$ cat src/rtl/multi_cycle_controller_pkg.sv
// Shared encodings for the multi-cycle RV32I controller and the ALU decoder.
package multi_cycle_controller_pkg;

  // Opcodes (IR[6:0])
  localparam logic [6:0] OP_LOAD   = 7'b0000011;
  localparam logic [6:0] OP_STORE  = 7'b0100011;
  localparam logic [6:0] OP_RTYPE  = 7'b0110011;
  localparam logic [6:0] OP_ITYPE  = 7'b0010011;
  localparam logic [6:0] OP_BRANCH = 7'b1100011;
  localparam logic [6:0] OP_JAL    = 7'b1101111;
  localparam logic [6:0] OP_JALR   = 7'b1100111;
  localparam logic [6:0] OP_LUI    = 7'b0110111;

  // ALU operation class, decoded further by the ALU decoder
  localparam logic [1:0] ALUOP_ADD  = 2'b00;
  localparam logic [1:0] ALUOP_BR   = 2'b01;
  localparam logic [1:0] ALUOP_RTYP = 2'b10;
  localparam logic [1:0] ALUOP_ITYP = 2'b11;

  // Immediate formats
  localparam logic [2:0] IMM_I = 3'b000;
  localparam logic [2:0] IMM_S = 3'b001;
  localparam logic [2:0] IMM_B = 3'b010;
  localparam logic [2:0] IMM_J = 3'b011;
  localparam logic [2:0] IMM_U = 3'b100;

  // Result mux
  localparam logic [1:0] RES_ALUOUT = 2'b00;
  localparam logic [1:0] RES_DATA   = 2'b01;
  localparam logic [1:0] RES_ALU    = 2'b10;
  localparam logic [1:0] RES_IMM    = 2'b11;

  // ALU operand muxes
  localparam logic [1:0] SRCA_PC    = 2'b00;
  localparam logic [1:0] SRCA_OLDPC = 2'b01;
  localparam logic [1:0] SRCA_A     = 2'b10;
  localparam logic [1:0] SRCB_WD    = 2'b00;
  localparam logic [1:0] SRCB_IMM   = 2'b01;
  localparam logic [1:0] SRCB_4     = 2'b10;

  typedef enum logic [3:0] {
    S_FETCH    = 4'd0,
    S_DECODE   = 4'd1,
    S_MEMADR   = 4'd2,
    S_MEMREAD  = 4'd3,
    S_MEMWB    = 4'd4,
    S_MEMWRITE = 4'd5,
    S_EXECR    = 4'd6,
    S_EXECI    = 4'd7,
    S_ALUWB    = 4'd8,
    S_BRANCH   = 4'd9,
    S_JAL      = 4'd10,
    S_JALRADR  = 4'd11,
    S_LUI      = 4'd12
  } state_t;

  // Immediate format depends only on the opcode, so it is valid in every state
  function automatic logic [2:0] imm_src_of(input logic [6:0] op);
    case (op)
      OP_STORE:  imm_src_of = IMM_S;
      OP_BRANCH: imm_src_of = IMM_B;
      OP_JAL:    imm_src_of = IMM_J;
      OP_LUI:    imm_src_of = IMM_U;
      default:   imm_src_of = IMM_I;
    endcase
  endfunction

endpackage

$ cat src/rtl/multi_cycle_controller_branch_unit.sv
// Branch condition from funct3 and the ALU compare flags.
module branch_unit (
  input  logic [2:0] funct3,
  input  logic       zero,
  input  logic       alu_lt,
  output logic       taken
);

  // BLTU/BGEU reuse the signed SLT result; 010/011 are not branches
  always_comb begin
    taken = 1'b0;
    case (funct3)
      3'b000:          taken = zero;
      3'b001:          taken = ~zero;
      3'b100, 3'b110:  taken = alu_lt;
      3'b101, 3'b111:  taken = ~alu_lt;
      default:         taken = 1'b0;
    endcase
  end

endmodule

$ cat src/rtl/multi_cycle_controller.sv
// Main Moore control FSM for the multi-cycle RV32I core.
module multi_cycle_controller
  import multi_cycle_controller_pkg::*;
#(
  parameter bit WAIT_MEM = 1'b1
) (
  input  logic       clk,
  input  logic       rst_n,
  input  logic [6:0] op,
  input  logic [2:0] funct3,
  input  logic       zero,
  input  logic       alu_lt,
  input  logic       mem_ready,
  output logic       pc_write,
  output logic       adr_src,
  output logic       mem_write,
  output logic       ir_write,
  output logic [1:0] result_src,
  output logic [1:0] alu_src_a,
  output logic [1:0] alu_src_b,
  output logic [2:0] imm_src,
  output logic [1:0] alu_op,
  output logic       reg_write,
  output logic       illegal_instr
);

  state_t r_state;
  state_t w_next;
  logic   w_taken;
  logic   w_mem_done;
  logic   w_pc_write;
  logic   w_mem_write;
  logic   w_ir_write;
  logic   w_reg_write;

  branch_unit u_branch (
    .funct3 (funct3),
    .zero   (zero),
    .alu_lt (alu_lt),
    .taken  (w_taken)
  );

  assign w_mem_done = WAIT_MEM ? mem_ready : 1'b1;
  assign imm_src    = imm_src_of(op);

  // Strobes are gated by reset so nothing writes while rst_n is low,
  // even in the cycle reset lands mid-access
  assign pc_write  = w_pc_write  & rst_n;
  assign mem_write = w_mem_write & rst_n;
  assign ir_write  = w_ir_write  & rst_n;
  assign reg_write = w_reg_write & rst_n;

  // State register, async reset to FETCH
  always_ff @(posedge clk or negedge rst_n) begin
    if (!rst_n) r_state <= S_FETCH;
    else        r_state <= w_next;
  end

  // Next-state and Moore output decode
  always_comb begin
    w_next        = r_state;
    w_pc_write    = 1'b0;
    adr_src       = 1'b0;
    w_mem_write   = 1'b0;
    w_ir_write    = 1'b0;
    result_src    = RES_ALUOUT;
    alu_src_a     = SRCA_PC;
    alu_src_b     = SRCB_WD;
    alu_op        = ALUOP_ADD;
    w_reg_write   = 1'b0;
    illegal_instr = 1'b0;
    case (r_state)
      S_FETCH: begin
        alu_src_b  = SRCB_4;
        result_src = RES_ALU;
        w_ir_write = w_mem_done;
        w_pc_write = w_mem_done;
        if (w_mem_done) w_next = S_DECODE;
      end
      S_DECODE: begin
        // OldPC + imm lands in ALUOut as the branch/JAL target
        alu_src_a = SRCA_OLDPC;
        alu_src_b = SRCB_IMM;
        case (op)
          OP_LOAD, OP_STORE: w_next = S_MEMADR;
          OP_RTYPE:          w_next = S_EXECR;
          OP_ITYPE:          w_next = S_EXECI;
          OP_BRANCH:         w_next = S_BRANCH;
          OP_JAL:            w_next = S_JAL;
          OP_JALR:           w_next = S_JALRADR;
          OP_LUI:            w_next = S_LUI;
          default: begin
            illegal_instr = 1'b1;
            w_next        = S_FETCH;
          end
        endcase
      end
      S_MEMADR: begin
        alu_src_a = SRCA_A;
        alu_src_b = SRCB_IMM;
        w_next    = op[5] ? S_MEMWRITE : S_MEMREAD;
      end
      S_MEMREAD: begin
        adr_src = 1'b1;
        if (w_mem_done) w_next = S_MEMWB;
      end
      S_MEMWB: begin
        result_src  = RES_DATA;
        w_reg_write = 1'b1;
        w_next      = S_FETCH;
      end
      S_MEMWRITE: begin
        // Strobe held for the whole stall
        adr_src     = 1'b1;
        w_mem_write = 1'b1;
        if (w_mem_done) w_next = S_FETCH;
      end
      S_EXECR: begin
        alu_src_a = SRCA_A;
        alu_src_b = SRCB_WD;
        alu_op    = ALUOP_RTYP;
        w_next    = S_ALUWB;
      end
      S_EXECI: begin
        alu_src_a = SRCA_A;
        alu_src_b = SRCB_IMM;
        alu_op    = ALUOP_ITYP;
        w_next    = S_ALUWB;
      end
      S_ALUWB: begin
        w_reg_write = 1'b1;
        w_next      = S_FETCH;
      end
      S_BRANCH: begin
        alu_src_a  = SRCA_A;
        alu_src_b  = SRCB_WD;
        alu_op     = ALUOP_BR;
        w_pc_write = w_taken;
        w_next     = S_FETCH;
      end
      S_JAL: begin
        // PC <= ALUOut target while the ALU forms the link OldPC + 4
        alu_src_a  = SRCA_OLDPC;
        alu_src_b  = SRCB_4;
        w_pc_write = 1'b1;
        w_next     = S_ALUWB;
      end
      S_JALRADR: begin
        // Overwrite ALUOut with rs1 + imm, then reuse the JAL path
        alu_src_a = SRCA_A;
        alu_src_b = SRCB_IMM;
        w_next    = S_JAL;
      end
      S_LUI: begin
        result_src  = RES_IMM;
        w_reg_write = 1'b1;
        w_next      = S_FETCH;
      end
      default: w_next = S_FETCH;
    endcase
  end

endmodule

$ cat config.mk
export PLATFORM = ihp-sg13g2
export DESIGN_NAME = multi_cycle_controller
export DESIGN_NICKNAME = d
export VERILOG_FILES = /design/src/rtl/multi_cycle_controller_pkg.sv /design/src/rtl/multi_cycle_controller_branch_unit.sv /design/src/rtl/multi_cycle_controller.sv
export SDC_FILE = /design/constraint.sdc
export NUM_CORES = 1
export LEC_CHECK = 0
export BUFFER_PORTS_ARGS = -buffer_cell sg13g2_buf_2
export CORE_AREA = 25 25 88 91
export DETAILED_ROUTE_END_ITERATION = 10
export DIE_AREA = 0 0 113 116
export PLACE_DENSITY = 0.62
export SLEW_MARGIN = 20
export SYNTH_ARGS = -nofsm -noshare
export SYNTH_HDL_FRONTEND = slang
export SYNTH_SLANG_ARGS = --single-unit
export TNS_END_PERCENT = 10
$ cat constraint.sdc
create_clock -name clk -period 0.8 [get_ports clk]
set_input_delay 0.16 -clock clk [delete_from_list [all_inputs] [get_ports clk]]
set_output_delay 0.16 -clock clk [all_outputs]
set_load 0.01 [all_outputs]
-- Word level (Yosys, flattened, before mapping)
Index checks and enable logic that the tools add are counted.
- flip-flop bits (word level): 4
- bits in latches: 0
- bits in writable memories: 0
- bits in read-only memories: 0
- memories kept: 0
- add/sub/neg operators: 0
- multipliers: 0
- div/mod/pow operators: 0
- $lt $le $gt $ge: 0
- equality and inequality tests: 28
- shift operators: 0
- mux-type cells: 19
- bitwise gates (word level): 6
- reduce and logical (&&, ||, !) cells: 14
- operator list (kind ; number):
    $pmux 4 s7 ; 2
    $eq 7x6->1 const B ; 3
    $eq 7x7->1 const B ; 3
    $eq 4x4->1 const B ; 5
    $eq 4x3->1 const B ; 4
    $eq 3x3->1 const B ; 4
    $mux 4 ; 3
    $pmux 2 s3 ; 2
    $pmux 3 s4 ; 1
    $reduce_or 2->1 ; 6
    $eq 4x2->1 const B ; 2
    $pmux 2 s2 ; 2
    $reduce_or 8->1 ; 1
    $eq 7x2->1 const B ; 1
    $eq 7x5->1 const B ; 1
    $mux 1 ; 6
    $ne 2x2->1 const B ; 3
    $reduce_or 3->1 ; 2
    $reduce_or 5->1 ; 1
    $and 1x1->1 ; 4
    $eq 4x1->1 const B ; 1
    $logic_not 4->1 ; 1
    $pmux 1 s4 ; 1
    $reduce_or 4->1 ; 1
    6 further kinds ; 7

-- Logic depth before layout (Yosys ltp)
Gate-level depths: netlist (run 1).
- word-level depth: 5
- gate-level depth with buffers: 5
- mapped depth without buffers: 4

-- Modules after synthesis
From an unflattened synthesis (run 1), not the netlist that was laid out.
- cell total of the unflattened synthesis: 105
- area, all modules: 1202.7 um2
- by module, submodules not included (module ; times used ; cells each ; area an instance (um2) ; seq. area each (um2)):
    multi_cycle_controller ; 1 ; 99 ; 1146.5 ; 196.0
    branch_unit ; 1 ; 6 ; 56.2 ; 0.0

-- Least setup slack after synthesis (run 1)
Ideal clock, no wire load.
- path type: reg-to-output
- from: reg r_state[1]
- to: out alu_src_b[0]
- data arrival time: 649 ps
- setup slack: -9 ps
- stages on the path, launching flop included: 5
- path buffers: 1
- path through: dfrbpq_1 > buf_2 > nand2_1 > a21o_1 > o21ai_1
- longest elaborated chain between the ends: 3
- ends and longest elaborated chain (element ; line ; text):
    start, declared ; multi_cycle_controller.sv:27 ; state_t r_state;
    start signal, assigned ; multi_cycle_controller.sv:56 ; else r_state <= w_next;
    $eq 4x1->1, or another cell as far along ; multi_cycle_controller.sv:72 ; case (r_state)
    $reduce_or 4->1 (no source line) or $reduce_or 2->1 (tied branches) ; - ;
    $pmux 2 s2 * ; multi_cycle_controller.sv:72 ;
    end, declared ; multi_cycle_controller.sv:20 ; output logic [1:0] alu_src_b,
Every way passes the cells marked *; elsewhere a longest branch is shown, timed or not.

-- Worst setup path in the final report (run 1)
- from: reg r_state[0]
- to: out pc_write
- longest elaborated chain between the ends: 3
- ends and longest elaborated chain (element ; line ; text):
    $eq 4x4->1 or $logic_not 4->1 (tied branches) ; multi_cycle_controller.sv:72 ;
    $pmux 1 s3 * ; multi_cycle_controller.sv:72 ;
    $and 1x1->1 * ; multi_cycle_controller.sv:48 ; assign pc_write = w_pc_write & rst_n;
    end, declared ; multi_cycle_controller.sv:14 ; output logic pc_write,
Marks and branches as above.

==> results of run 1 <==
-- layer usage --
layer   routed length (microns)  up-vias
Metal2                     2210      445
Metal3                     1610       29
Metal5                        0        -
Metal1                        -      523
Metal4                       94        0
-- metrics by stage --
step	total power [mW]	util	setup WS (ns)	hold WS [ns]	std cells
after floorplan	0.752	-	-0.00764	0.257	102
after global placement	1.12	0.436	-0.0936	0.428	180
after detailed placement	1.14	0.436	-0.143	0.435	180
after CTS	1.34	0.459	-0.199	0.297	184
after global routing	1.49	0.471	-0.279	0.308	184
final	1.37	0.471	-0.202	0.299	184
-- worst reg2reg max path, delay by kind of cell, from the launching register on --
kind,cells,stage delay (ns)
buffers and inverters,2,0.18
DFF,1,0.20
AOI/OAI and AO/OA,1,0.06
and+or+nand+nor,3,0.34
-- what timing repair did --
action | in CTS | in global routing
pin swaps | 3 | 5
gates resized for setup | 12 | 10
endpoints found under the setup margin | 21 | 21
setup buffers | 1 | 0
-- kinds of logic (layout without fill, tap and decap cells) --
kind of cell,Yosys count,after routing,synth area share
compound gates,23,23,0.193
xor+xnor,1,1,0.0130
buf+inv,9,91,0.0601
flops,4,4,0.175
mux,2,2,0.0341
simple gates,63,63,0.524
-- worst max path at each step --
stage,end,slack (ns)
2_1_floorplan,alu_op[0],-0.008
3_3_place_gp,pc_write,-0.09
3_5_place_dp,illegal_instr,-0.14
4_1_cts,illegal_instr,-0.20
5_1_grt,alu_src_a[0],-0.28
6_report,pc_write,-0.20
-- power groups by stage --
| stage | clock network (mW) | registers [mW] | logic, mW |
|---|---|---|---|
| after floorplan | 0 | 0.343 | 0.409 |
| after global placement | 0 | 0.338 | 0.782 |
| after detailed placement | 0 | 0.341 | 0.796 |
| after CTS | 0.121 | 0.352 | 0.865 |
| after global routing | 0.135 | 0.358 | 0.998 |
| final | 0.119 | 0.352 | 0.899 |
-- area by class of cell --
cell class	instances	area (sq um)
fill	276	2120
multi-input combinational	89	913
timing repair buffer	83	720
sequential	4	203
clock buffer	3	27.2
inverter	5	27.2
-- cells in the final DEF (no fill, tap or decap), drive strengths merged --
cell type	count
nor2	9
nor2b	6
nand3b	1
or3	2
and2	3
nand2b	6
inv	5
xnor2	1
buf	86
or2	5
and3	2
a21oi	7
nand3	8
mux2	2
a22oi	2
nand4	1
nand2	8
dfrbpq	4
nor4	4
nor3	8
a21o	1
o21ai	13
==> impl_metrics.toml, run 1 <==
[setup_path]
r2r_slack_ns = -0.09
path_max_fanout = 7
crit_buf_inv = 1
rr_endpoint = "r_state[3]$_DFFE_PN0P_"
path_cells = "nor2b_2, nand3_1, o21ai_1, buf_2"
worst_setup_path_start_kind = "flip-flop"
cpLargestDelayFamily = "simple AND/OR/NAND/NOR gates"
worstPathRequired_ns = 0.64
slowest_stage = "dfrbpq_2"
crit_path_end_kind = "output pin"
worstReg2RegStart = "r_state[0]$_DFFE_PN0P_"
critical_path_class = "reg -> out"
rr_worst_depth = 6
cp-startpoint = "r_state[0]$_DFFE_PN0P_"
cp_slowest_stage_delay_ns = 0.20
cp.arrival_ns = 0.84
path_depth = 4

[drt]
route.detailed.drc = 0
drtIter0Drc = 114
drt_pass1_iterations = 4
final_antenna_net_count = 0
wl_per_cell_microns = 21.3
routed_wl_microns = 3920
viasPerCell = 5.42
via_count = 997

[global_route]
grt.overflow.total = 0
use_metal4 = 0
grt_pass1_wl_microns = 6160
antenna_found_initial = 0
grt_max_degree = 9
use_metal2 = 0.111
use_metal3 = 0.0580
grtUsageTotal = 0.0409
grt_pass1_vias = 981
grt-busiest-layer = "Metal2"

[worst_hold_path]
holdCritStartpoint = "op[0]"
min_to = "r_state[1]$_DFFE_PN0P_"
hp-class = "in -> reg"
hold_depth = 4

[yosys]
synth_cells = 102
yosys-top-cells-count = "o21ai_1 (13), nor2_1 (9), nand3_1 (8), nor3_1 (8)"
yosys-top-cells-area = "dfrbpq_1 (18%), o21ai_1 (11%), nand3_1 (6.5%)"
syn_area_per_cell_sq_um = 11.0
seq_area_frac_synth = 0.175
yosysMostFrequentCell = "o21ai_1"
synthesis.nets = 117
synth_top_area_share = 0.175
syn_area_sq_mm = 0.00112
synth-seq-cells = 4
yosys_warnings = 1
synth.distinct_cells = 28
synth_area_leader_cell = "dfrbpq_1"
ys.flop_type = "dfrbpq_1"

[power]
switching_share = 0.367
seqPwrFrac = 0.257
p_int_mw = 0.868
p_switching_mw = 0.503
combPwrFrac = 0.656
clkPwrFrac = 0.087
p_leak_nw = 140
irDropWorstVdd_v = 0.00551
power_density_mw_per_mm2 = 725

[timing]
rsz0062_at_grt = "yes"
period_needed_ns = 1.00
fin_setup_tns_ns = -2.67
fmax_mhz = 998
max_slew_margin = 0.930
fin_ws_ns = -0.202
setup_viol = 21
drv_fanout = 0
fin_crit_sh = 1.25
worstMarginPinSlew_ns = 0.176
finClkSkew_ns = 0.000851
hold_viol_final = 0
drv_slew = 0

[cts]
clock-root-buffer = "buf_2"
clock_sinks = 4
ctsLongestPathBuffers = 2
h-tree-depth = 1
hold_buffers = 0
cts_made_buffers = 3
cts.clk_slew.worst_paths_ns = 0.03
clock_latency_ns = 0.13
cts_tree = "done"

[die]
die_w_microns = 113
die_area_sq_mm = 0.0131
fp.dieH_microns = 116
rows = 17
initial_core_util = 0.279
fp.coreArea_sq_mm = 0.00401
taps = 0
ios = 32

[final_layout]
largest_reg_flops = 4
regMostFlops = "r_state"
fin_area_sq_mm = 0.00189
syn2layout_area_growth_pct = 69.2
drive_above_1_share = 0.370
reg_top3 = "r_state: 4 flops"
antennaDiodeCount = 0
nets = 201

[placement]
hpwl_microns = 3380
place_congestion = 0.577
placed_area_sq_mm = 0.00175
port_buffers = 31

[status]
status = "complete, but fails checks"
violations = "negative setup slack"

[run]
maxCapViolations = 0
Note: power is estimated with default switching activity, not from simulation.
==> run 2: changes to the inputs <==
--- a/config.mk
+++ b/config.mk
@@ -6,10 +6,12 @@
 export NUM_CORES = 1
 export LEC_CHECK = 0
 export BUFFER_PORTS_ARGS = -buffer_cell sg13g2_buf_2
+export CELL_PAD_IN_SITES_DETAIL_PLACEMENT = 0
+export CELL_PAD_IN_SITES_GLOBAL_PLACEMENT = 1
 export CORE_AREA = 25 25 88 91
 export DETAILED_ROUTE_END_ITERATION = 10
 export DIE_AREA = 0 0 113 116
-export PLACE_DENSITY = 0.62
+export PLACE_DENSITY = 0.81
 export SLEW_MARGIN = 20
 export SYNTH_ARGS = -nofsm -noshare
 export SYNTH_HDL_FRONTEND = slang
==> run 2 against run 1 <==
The run still ends with negative setup slack unresolved; first-iteration DRC count down 43%; power up 2.7%; critical path depth up 1; sequential share of layout area down 0.082 points; global-route usage up 0.063 points; sequential cell count unchanged; non-clock buffer count unchanged; combinational power up 2.8%; sequential power up 1%; critical endpoint is now alu_src_a[0]; largest cell class unchanged.
==> impl_metrics.toml, run 2 (same netlist as run 1, synthesis figures left out) <==
[status]
status = "complete, but fails checks"
violations = "negative setup slack"

[timing]
drv_fanout = 0
fin_ws_ns = -0.218
worstMarginPinSlew_ns = 0.183
hold_viol_final = 0
fmax_mhz = 983
period_needed_ns = 1.02
finClkSkew_ns = 0.00367
fin_crit_sh = 1.27
max_slew_margin = 0.927
setup_viol = 20
drv_slew = 0
rsz0062_at_grt = "yes"

[setup_path]
path_max_fanout = 8
path_cells = "buf_8, buf_8, nand3_1, a21oi_1, buf_2"
cp-startpoint = "r_state[1]$_DFFE_PN0P_"
crit_path_end_kind = "output pin"
r2r_slack_ns = -0.03
slowest_stage = "dfrbpq_2"
cp_slowest_stage_delay_ns = 0.24
worstPathRequired_ns = 0.64
worstReg2RegStart = "r_state[0]$_DFFE_PN0P_"
worst_setup_path_start_kind = "flip-flop"
cp.arrival_ns = 0.86
critical_path_class = "reg -> out"
crit_top_cell = "buf_8"

[run]
maxCapViolations = 0

[final_layout]
antennaDiodeCount = 0
fin_area_sq_mm = 0.00191
nets = 201
syn2layout_area_growth_pct = 70.5
layout_common_cells = "buf_2 (41), buf_1 (41), o21ai_1 (13)"
regMostFlops = "r_state"
largest_reg_flops = 4
reg_top3 = "r_state: 4 flops"
drive_above_1_share = 0.348

[placement]
placed_area_sq_mm = 0.00174
hpwl_microns = 3330
port_buffers = 31
place_congestion = 0.505
pre_cts_slack_ns = -0.148

[drt]
final_antenna_net_count = 0
drt_pass1_iterations = 4
drtIter0Drc = 65
via_count = 1009
routed_wl_microns = 3990
viasPerCell = 5.48
wl_per_cell_microns = 21.7
route.detailed.drc = 0

[global_route]
use_metal2 = 0.124
grt.overflow.total = 0
use_metal3 = 0.0496
grtUsageTotal = 0.0415
antenna_found_initial = 0
grt-busiest-layer = "Metal2"
grt_pass1_vias = 920
grt_max_degree = 9
grt_pass1_wl_microns = 5980
use_metal4 = 0

[cts]
cts.clk_slew.worst_paths_ns = 0.03
h-tree-depth = 1
clock_latency_ns = 0.14
ctsLongestPathBuffers = 2
cts_tree = "done"
clock-root-buffer = "buf_2"
cts_made_buffers = 3
hold_buffers = 0
clock_sinks = 4

[die]
ios = 32
fp.coreArea_sq_mm = 0.00401
die_area_sq_mm = 0.0131
initial_core_util = 0.279
die_w_microns = 113
fp.dieH_microns = 116
taps = 0
rows = 17

[power]
p_leak_nw = 142
irDropWorstVdd_v = 0.00372
power_density_mw_per_mm2 = 739

[worst_hold_path]
hp-class = "in -> reg"
holdCritStartpoint = "op[1]"
## run 2: final cells by class
cell class              count  area (sq um)
repair buffers             83           728
inverters                   5          27.2
clock buffers               3          27.2
flip-flops and latches      4           203
fillers                   254          2100
multi-input cells          89           920
## run 2: final timing paths
check                                    endpoint  depth (start not counted)
min                        r_state[1]$_DFFE_PN0P_                          4
max                                  alu_src_a[0]                          5
min in group asynchronous  r_state[1]$_DFFE_PN0P_                          2
max in group asynchronous  r_state[2]$_DFFE_PN0P_                          2
max reg2reg                r_state[2]$_DFFE_PN0P_                          5
min reg2reg                r_state[3]$_DFFE_PN0P_                          3
## run 2: worst max-delay path: cells and delay by family, from the launching register on
family                 cells  cell delay [ns]
buffers and inverters      3             0.27
AO/OA/AOI/OAI              1             0.09
AND/OR/NAND/NOR            1             0.12
flip-flops                 1             0.24
## run 2: report_power, final
| group | total, mW | internal [mW] | switching [mW] |
|---|---|---|---|
| Combinational | 0.924 | 0.486 | 0.438 |
| Sequential | 0.356 | 0.326 | 0.0298 |
| Clock | 0.128 | 0.0732 | 0.0550 |
## run 2: what timing repair did
action | 4_1_cts | 5_1_grt
setup endpoints to repair | 20 | 20
resized for setup | 24 | 3
setup buffers | 0 | 0
endpoints found under the hold margin | 0 | 0
pin swaps | 9 | 2
## run 2: stage by stage
step                instances   util  setup TNS (ns)  power, mW  hold slack, ns
detailed placement        181  0.435           -1.46       1.16           0.432
CTS                       184  0.471           -2.55       1.40           0.278
floorplan                 102      -        -0.00889      0.752           0.257
global route              184  0.475           -3.75       1.52           0.296
global placement          181  0.435          -0.889       1.14           0.422
finish                    184  0.475           -2.51       1.41           0.281
## run 2: layer usage
layer / routed length (microns) / part of all wire / vias up
Metal1: - / - / 526
Metal4: 183 / 0.046 / 0
Metal2: 2500 / 0.63 / 438
Metal3: 1310 / 0.33 / 45
Metal5: 0 / 0 / -
==> run 3: changes to the inputs <==
--- a/config.mk
+++ b/config.mk
@@ -5,13 +5,13 @@
 export SDC_FILE = /design/constraint.sdc
 export NUM_CORES = 1
 export LEC_CHECK = 0
-export BUFFER_PORTS_ARGS = -buffer_cell sg13g2_buf_2
 export CELL_PAD_IN_SITES_DETAIL_PLACEMENT = 0
 export CELL_PAD_IN_SITES_GLOBAL_PLACEMENT = 1
 export CORE_AREA = 25 25 88 91
 export DETAILED_ROUTE_END_ITERATION = 10
 export DIE_AREA = 0 0 113 116
-export PLACE_DENSITY = 0.81
+export DONT_BUFFER_PORTS = 1
+export PLACE_DENSITY = 0.66
 export SLEW_MARGIN = 20
 export SYNTH_ARGS = -nofsm -noshare
 export SYNTH_HDL_FRONTEND = slang
==> run 3 against run 2 <==
The run still ends with negative setup slack unresolved; power is 9.6% lower; final area is 18% lower; register-to-register slack hardly changed; die area stayed put; sequential power is 1% lower; clock power hardly changed.
==> impl_metrics.toml, run 3 (same netlist as run 1, synthesis figures left out) <==
[status]
status = "complete, but fails checks"
violations = "negative setup slack"

[timing]
setup_viol = 17
fmax_mhz = 1020
worstMarginPinSlew_ns = 0.171
hold_viol_final = 0
max_slew_margin = 0.932
period_needed_ns = 0.980
fin_crit_sh = 1.23
drv_slew = 0
drv_fanout = 0
finClkSkew_ns = 0.00193
rsz0062_at_grt = "yes"
whs_ns = 0.117
fin_ws_ns = -0.180

[cts]
h-tree-depth = 1
clock-root-buffer = "buf_2"
hold_buffers = 0
clock_sinks = 4
clock_latency_ns = 0.14
cts_made_buffers = 3
cts.clk_slew.worst_paths_ns = 0.03
cts_tree = "done"
ctsLongestPathBuffers = 2

[final_layout]
utilization = 0.390
regMostFlops = "r_state"
reg_top3 = "r_state: 4 flops"
antennaDiodeCount = 0
fin_cells = 141
mostFrequentLayoutCell = "buf_1"
drive_above_1_share = 0.305
nets = 158
largest_reg_flops = 4
syn2layout_area_growth_pct = 39.8
layout_common_cells = "buf_1 (27), o21ai_1 (13), buf_2 (12)"

[power]
seqPwrFrac = 0.275
irDropWorstVdd_v = 0.00290
p_int_mw = 0.792
combPwrFrac = 0.625
power_density_mw_per_mm2 = 815
clkPwrFrac = 0.100
p_switching_mw = 0.481
switching_share = 0.378
p_leak_nw = 158

[die]
fp.dieH_microns = 116
ios = 32
die_area_sq_mm = 0.0131
die_w_microns = 113
initial_core_util = 0.279
rows = 17
taps = 0
fp.coreArea_sq_mm = 0.00401

[placement]
hpwl_microns = 2910
port_buffers = 0
place_congestion = 0.536
dp_cells = 136

[global_route]
antenna_found_initial = 0
grt_max_degree = 9
grt_pass1_wl_microns = 5420
grt.overflow.total = 0
grtUsageTotal = 0.0373
grt_pass1_vias = 840

[drt]
final_antenna_net_count = 0
wl_per_cell_microns = 25.6
viasPerCell = 5.87
route.detailed.drc = 0
drt_pass1_iterations = 4
routed_wl_microns = 3610
drtIter0Drc = 26
via_count = 828

[setup_path]
path_max_fanout = 4
cp_slowest_stage_delay_ns = 0.22
critical_path_class = "reg -> out"
crit_top_cell = "o21ai_1"
worstPathRequired_ns = 0.64
slowest_stage = "dfrbpq_2"
path_cells = "buf_8, or2_1, o21ai_1, nand3_1, o21ai_1"
worst_setup_path_start_kind = "flip-flop"
cp.arrival_ns = 0.82
crit_path_end_kind = "output pin"

[run]
maxCapViolations = 0

[worst_hold_path]
hp-class = "in -> async"
==> run 3: cell types whose count changed in the layout (fill, tap and decap cells not counted), sizes merged <==
cell	delta
buf	-43
==> run 3: metal layers <==
layer	vias to the layer above	wire [microns]	track usage
Metal4	0	34	0
Metal1	440	-	-
Metal3	11	1550	0.0594
Metal5	-	0	0
Metal2	377	2020	0.0928
==> run 3: path summary, 6_finish.rpt <==
kind / startpoint / to / slack, ns / cells after the start
max: r_state[1]$_DFFE_PN0P_ / pc_write / -0.18 / 5
min: rst_n / r_state[1]$_DFFE_PN0P_ / 0.12 / 0
max reg2reg: r_state[1]$_DFFE_PN0P_ / r_state[2]$_DFFE_PN0P_ / -0.03 / 6
min reg2reg: r_state[0]$_DFFE_PN0P_ / r_state[1]$_DFFE_PN0P_ / 0.45 / 3
max in group asynchronous: rst_n / r_state[0]$_DFFE_PN0P_ / 0.66 / 0
min in group clk: op[0] / r_state[1]$_DFFE_PN0P_ / 0.14 / 2
==> run 3: what timing repair did <==
action	4_1_cts	5_1_grt
setup endpoints to repair	19	19
pin swaps	5	5
setup buffers	1	1
gates resized for setup	29	5
==> run 3: final cells by class <==
cell class,count,area (sq um)
multi-input combinational,89,951
timing repair buffer,40,354
clock buffer,3,27.2
sequential,4,203
fill,277,2450
inverter,5,27.2
==> run 3: power groups by stage <==
stage	Sequential, mW	Combinational (mW)	Clock (mW)
floorplan	0.343	0.409	0
finish	0.351	0.795	0.127
CTS	0.349	0.782	0.132
global route	0.354	0.880	0.145
detailed placement	0.341	0.681	0
global placement	0.337	0.678	0
==> run 3: through the flow <==
step | instance area [sq um] | total power [mW] | setup TNS [ns] | worst slack, ns
3_5_place_dp | 1360 | 1.02 | -0.659 | -0.0747
4_1_cts | 1520 | 1.26 | -1.96 | -0.188
3_3_place_gp | 1360 | 1.02 | -0.480 | -0.0576
5_1_grt | 1560 | 1.38 | -2.88 | -0.235
6_report | 1560 | 1.27 | -1.79 | -0.180
2_1_floorplan | 1130 | 0.752 | -0.00889 | -0.00764
==> run 3: critical path: cells and delay by family (launching register included) <==
family                 cells  cell delay, ns
AOI/OAI and AO/OA          2            0.18
and+or+nand+nor            2            0.20
DFF                        1            0.22
buffers and inverters      1            0.09
